`src/rtl/pc_sequencer.sv`:
```
// rtl/pc_sequencer.sv - fetch-stage program counter with start/run/done control FSM
// Picks hold, +1, LUT jump or relative branch each RUN cycle; tracks run cycles and PC wrap.
module pc_sequencer #(
  parameter int unsigned D     = 12,
  parameter logic [D-1:0] START = '0,
  parameter int unsigned C     = 16
) (
  input  logic         clk,
  input  logic         reset,
  input  logic         start,
  input  logic         stall,
  input  logic         halt,
  input  logic         jump_en,
  input  logic [D-1:0] lut_target,
  input  logic         rel_en,
  input  logic [7:0]   rel_off,
  output logic [D-1:0] prog_ctr,
  output logic         running,
  output logic         done,
  output logic         wrap_err,
  output logic [C-1:0] cycle_ct
);

  typedef enum logic [1:0] {
    IDLE = 2'd0,
    RUN  = 2'd1,
    DONE = 2'd2
  } state_t;

  state_t       r_state;
  logic [D-1:0] r_pc;
  logic         r_running;
  logic         r_done;
  logic         r_wrap;
  logic [C-1:0] r_ct;

  // Two extra bits above the PC: bit D flags carry, bit D+1 flags a negative (borrow) result.
  logic [D:0]   w_inc;
  logic [D+1:0] w_rel;
  logic         w_rel_wrap;
  logic         w_ct_sat;

  assign w_inc      = {1'b0, r_pc} + {{D{1'b0}}, 1'b1};
  assign w_rel      = {2'b00, r_pc} + {{(D-6){rel_off[7]}}, rel_off};
  assign w_rel_wrap = w_rel[D+1] | w_rel[D];
  assign w_ct_sat   = &r_ct;

  always_ff @(posedge clk) begin
    if (!reset) begin
      r_state   <= IDLE;
      r_pc      <= START;
      r_running <= 1'b0;
      r_done    <= 1'b0;
      r_wrap    <= 1'b0;
      r_ct      <= '0;
    end else begin
      case (r_state)
        IDLE, DONE: begin
          if (start) begin
            r_state   <= RUN;
            r_pc      <= START;
            r_running <= 1'b1;
            r_done    <= 1'b0;
            r_wrap    <= 1'b0;
            r_ct      <= '0;
          end
        end
        RUN: begin
          if (!w_ct_sat) begin
            r_ct <= r_ct + {{(C-1){1'b0}}, 1'b1};
          end
          if (stall) begin
            r_pc <= r_pc;
          end else if (halt) begin
            r_state   <= DONE;
            r_running <= 1'b0;
            r_done    <= 1'b1;
          end else if (jump_en) begin
            r_pc <= lut_target;
          end else if (rel_en) begin
            r_pc   <= w_rel[D-1:0];
            r_wrap <= r_wrap | w_rel_wrap;
          end else begin
            r_pc   <= w_inc[D-1:0];
            r_wrap <= r_wrap | w_inc[D];
          end
        end
        default: begin
          r_state   <= IDLE;
          r_running <= 1'b0;
          r_done    <= 1'b0;
        end
      endcase
    end
  end

  assign prog_ctr = r_pc;
  assign running  = r_running;
  assign done     = r_done;
  assign wrap_err = r_wrap;
  assign cycle_ct = r_ct;

endmodule

```
`config.mk`:
```
export PLATFORM = asap7
export DESIGN_NAME = pc_sequencer
export DESIGN_NICKNAME = d
export VERILOG_FILES = /design/src/rtl/pc_sequencer.sv
export SDC_FILE = /design/constraint.sdc
export NUM_CORES = 1
export LEC_CHECK = 0
export BUFFER_PORTS_ARGS = -buffer_cell BUFx2_ASAP7_75t_R
export CAP_MARGIN = 10
export CORE_ASPECT_RATIO = 0.5
export CORE_MARGIN = 1
export CORE_UTILIZATION = 25
export CORNER = TC
export DETAILED_ROUTE_END_ITERATION = 8
export PLACE_DENSITY = 0.54
export RECOVER_POWER = 50
export SETUP_SLACK_MARGIN = 50.0
export SLEW_MARGIN = 5
export SYNTH_ARGS = -nofsm -noshare
export SYNTH_HDL_FRONTEND = slang
export SYNTH_SLANG_ARGS = --single-unit
```
`constraint.sdc`:
```
# times in ps, capacitances in fF
create_clock -name clk -period 530 [get_ports clk]
set_input_delay 26.5 -clock clk [delete_from_list [all_inputs] [get_ports clk]]
set_output_delay 26.5 -clock clk [all_outputs]
set_load 3 [all_outputs]
```
Word-level counts from Yosys, hierarchy flattened
Index checks and enable logic that the tools add are counted.

storage, ports and cells
  input port bits = 27
  output and inout bits = 31
  flip-flop bits (word level) = 33
  word-level logic and storage cells = 54

cells by class
  mux-type cells = 26
  bitwise operators = 3
  reduce and logical (&&, ||, !) cells = 8
  add/sub/neg operators = 3
  eq/ne operators = 8

operators by type and width
  cell                     number
  $mux W12                 5
  $mux W16                 2
  $pmux W16 S2             1
  $pmux W12 S2             1
  $add A16 B1 Y16 const B  1
  $reduce_and A16 Y1       1
  $add A13 B8 Y14          1
  $add A12 B1 Y13 const B  1
  $ne A2 B2 Y1 const B     6
  $mux W1                  10
  $mux W2                  3
  $pmux W1 S2              3
  $reduce_and A3 Y1        2
  $reduce_and A5 Y1        1
  $pmux W2 S2              1
  $reduce_and A4 Y1        1
  $or A1 B1 Y1             3
  $eq A2 B1 Y1 const B     1
  $eq A2 B2 Y1 const B     1
  $logic_not A2 Y1         1
  $reduce_bool A2 Y1       1
  $reduce_or A2 Y1         1

Logic depth before layout (Yosys ltp)
  depth after elaboration = 8
  mapped depth = 11

Worst setup path after synthesis
No wires, ideal clock.

  kind = register to register
  from = reg r_ct[0], in the netlist cycle_ct[0]
  to = reg r_ct[4], in the netlist cycle_ct[4]
  data arrival time = 392.7 ps
  path slack = 116.9 ps
  required time = 509.6 ps
  buffers on the path = 1
  period minus slack after synthesis = 413.1 ps
  cell stages (with the launch flop) = 11
  path through = DFFHQNx1 OR3x1 OR4x1 OR4x1 OR3x1 OR3x1 AOI21x1 AND2x4 BUFx12f AO21x1 AO32x2

on the way
  word-level cells in the longest chain between the ends = 3
  elaborated cells on any way between the ends = 6

RTL lines
  element                                                line    source
  start, declared                                        35      logic [C-1:0] r_ct;
  start signal, assigned                                 70      r_ct <= r_ct + {{(C-1){1'b0}}, 1'b1};
  $add A16 B1 Y16 or $reduce_and A16 Y1 (tied branches)  70, 46
  $mux W16 or $ne A2 B2 Y1 (tied branches)               -
  $pmux W16 S2 or $reduce_and A3 Y1 (tied branches)      -

Parallel ways exist; a longest one is shown, timed or not. The select of a mux whose other input is x is not followed.
A chain may end at the register's enable or synchronous reset.

Worst setup path after layout
Same ends and word-level chain as after synthesis.

==> run_results.csv <==
group,metric,value,unit
clock_tree,cts.reportedPaths.clkPinSlew,22,ps
critical_path,endpoint_kind,"flop",
critical_path,worstPathArrival,470,ps
hold_path,hp-start,"halt",
critical_path,worstPathCellList,"OR3x1, OR4x1, OR4x1, OR3x1, OR3x1, AOI21x1, AND2x4, AO21x1, AO32x2",
power_and_ir_drop,seq_power_share,40.6,%
detailed_routing,dr_wl_m3,384,um
clock_tree,cts_sinks,31,
yosys,synth_top_area_share,24.9,%
detailed_routing,drcViolationCount,0,
yosys,synthTopCellsByArea,"DFFHQNx1 25%, OA21x2 8.1%, AO21x1 5.8%",
clock_tree,clk_path_buf_depth,2,
critical_path,worstPathRequired,576,ps
critical_path,path_depth,9,
detailed_routing,first_pass_iters,3,
yosys,synth.largest_area_cell,"DFFHQNx1",
sta,holdWs,13.1,ps
sta,tightest_slew,138,ps
detailed_routing,wire_per_inst,1.93,um
clock_tree,root_buffer,"BUFx4",
power_and_ir_drop,p_total,0.183,mW
critical_path,reg2reg_from,"cycle_ct[0]",
sta,rsz0062_at_grt,"no",
placement,port_buffers,57,
global_routing,overflow,0,
hold_path,min_to,"r_state[1]",
layout,syn_to_final_growth,16.5,%
placement,hpwlAfterDp,633,um
global_routing,grt_start_max_net_pins,25,
layout,final_common_cell,"BUFx2",
critical_path,critical-path-top-delay-family,"simple AND/OR/NAND/NOR gates",
sta,finalCriticalPeriod,424,ps
yosys,synth_ff_type,"DFFHQNx1",
power_and_ir_drop,power.leakage,39.6,nW
critical_path,reg2reg_slack,106,ps
layout,utilization,29.7,%
hold_path,min_path_cells,3,
detailed_routing,drt_wl_total,835,um
job,maxCapViolations,0,
power_and_ir_drop,ir_drop,1.03,mV
outcome,outcome,"completed",
power_and_ir_drop,total_switching_power,0.0503,mW
power_and_ir_drop,p_int,0.133,mW
clock_tree,cts_tree,"built",
critical_path,crit_buf_inv,0,
layout,layout_common_cells,"58 x BUFx2, 46 x INVx1, 31 x DFFHQNx1",
yosys,syn-instance-count,318,
critical_path,cp-start-kind,"flop",
floorplanning,die_h,10.5,um
sta,slew_headroom,57.0,%
floorplanning,dieArea,200,sq um
sta,fin_crit_sh,80.1,%
detailed_routing,drtIter0Drc,51,
power_and_ir_drop,switching_share,27.5,%
critical_path,r2r-end,"cycle_ct[4]",
detailed_routing,route.detailed.vias_per_inst,7.05,
layout,drive_above_1_share,40.3,%
sta,setup_slack,106,ps
global_routing,grt_first_pass_wirelength,1340,um
sta,finalSetupTns,0,ps
yosys,synth_cell_type_count,34,
clock_tree,insertion_delay,56,ps
sta,finalHoldViolations,0,
yosys,syn_area,36.3,sq um
critical_path,r2r_cells,9,
global_routing,track_usage,5.17,%
layout,antennaDiodeCount,0,
floorplanning,die_w,19.0,um
yosys,synth_warnings,1,
clock_tree,htree_levels,2,
critical_path,crit_type,"flop to flop",
floorplanning,core_area,142,sq um
critical_path,cp_max_fo,12,
yosys,postSynthRegisterBits,31,
sta,maxSlewViolCount,0,
critical_path,crit_slowest_cell,"DFFHQNx1",
detailed_routing,wl_m2,355,um
sta,fmax,2.36,GHz
placement,pre_cts_ws,104,ps
yosys,synth_nets,346,
floorplanning,ios,58,
placement,place.gp.congestion,0.561,
critical_path,cp_common_cell,"OR3x1",
critical_path,max_stage_delay,66,ps
yosys,syn_area_per_cell,0.114,sq um
floorplanning,start_util,25.5,%
detailed_routing,dr_wl_m4,64,um
power_and_ir_drop,power.share.clock,37.8,%
yosys,yosysSeqAreaShare,24.9,%
detailed_routing,vias,3045,
hold_path,hp-class,"input port to flop",
power_and_ir_drop,pwr-share-comb,21.6,%
yosys,synthArstFlopShare,0,%
layout,num-nets-final,397,
clock_tree,cts-buffers-inserted,5,
detailed_routing,ant_nets,0,
sta,finalClockSkew,3.65,ps
global_routing,grt_pass1_vias,2873,
power_and_ir_drop,p_per_area,4320,mW/mm^2
floorplanning,rows,31,
sta,setup_viol,0,
layer usage:
| layer | part of all wire (%) | global-route usage [%] | vias up |
|---|---|---|---|
| M3 | 46 | 9.87 | 131 |
| M7 | 0 | 0 | - |
| M4 | 7.7 | 2.05 | 44 |
| M6 | 0 | 0 | 0 |
| M2 | 43 | 11.7 | 1639 |
| M1 | - | - | 1231 |
| M5 | 3.8 | 1.53 | 0 |
worst max-delay path by stage:
stage	from	to	slack, ps
6_report	cycle_ct[0]	cycle_ct[4]	106
5_1_grt	cycle_ct[0]	cycle_ct[4]	91
4_1_cts	cycle_ct[0]	cycle_ct[4]	108
3_5_place_dp	cycle_ct[0]	cycle_ct[4]	104
3_3_place_gp	cycle_ct[0]	cycle_ct[4]	110
2_1_floorplan	cycle_ct[0]	cycle_ct[4]	117
repair_timing:
| item | in CTS | in global routing |
|---|---|---|
| hold endpoints to repair | 1 | 0 |
| gates resized for setup | 0 | 0 |
| setup buffers | 0 | 0 |
| hold buffers | 1 | 0 |
cell usage after synthesis (2+ instances only):
cell type / number
INVx1: 46
DFFHQNx1: 31
OA21x2: 29
AO21x1: 24
NAND2x1: 16
OR3x1: 16
AND2x2: 15
AND3x1: 14
BUFx2: 13
OAI21x1: 12
XNOR2x2: 12
AO32x1: 10
NOR2x1: 10
OA211x2: 10
OR4x1: 10
AOI21x1: 9
AND4x1: 7
OR2x2: 7
AO22x1: 6
AO221x1: 3
MAJx2: 3
OR5x1: 2
XOR2x2: 2
worst reg2reg max path, stage delays in order (launching register included):
cell	delay (ps)
DFFHQNx1	66
OR3x1	47
OR4x1	53
OR4x1	53
OR3x1	45
OR3x1	38
AOI21x1	24
AND2x4	37
AO21x1	22
AO32x2	28
power groups by stage:
stage | clock network, mW | logic (mW) | registers, mW
final | 0.0692 | 0.0395 | 0.0743
after global routing | 0.0735 | 0.0418 | 0.0745
after CTS | 0.0711 | 0.0398 | 0.0743
after detailed placement | 0 | 0.0395 | 0.0772
after global placement | 0 | 0.0395 | 0.0772
after floorplan | 0 | 0.0322 | 0.0766
state kept, by name (all words and copies together) (netlist names):
signal	flops
cycle_ct	16
r_state	1
wrap_err	1
prog_ctr	12
running	1
cell families after synthesis:
family,count (synthesis),share of synthesized area (%)
fa+ha+maj,4,1.65
compound gates,108,32.7
flops,31,24.9
buf+inv,60,8.87
xor+xnor,14,6.18
simple gates,101,25.8
area by class of cell:
| cell class | instances | area [sq um] |
|---|---|---|
| fill | 702 | 100 |
| multi-input combinational | 227 | 24.1 |
| sequential | 31 | 9.04 |
| timing repair buffer | 58 | 4.23 |
| inverter | 46 | 2.01 |
| tap | 62 | 1.81 |
| clock buffer | 8 | 1.18 |
through the flow:
stage,instances,instance area (sq um)
floorplan,318,36.3
global placement,423,41.1
detailed placement,423,41.1
CTS,432,42.3
global route,432,42.3
finish,432,42.3
(Power assumes the default switching activity.)
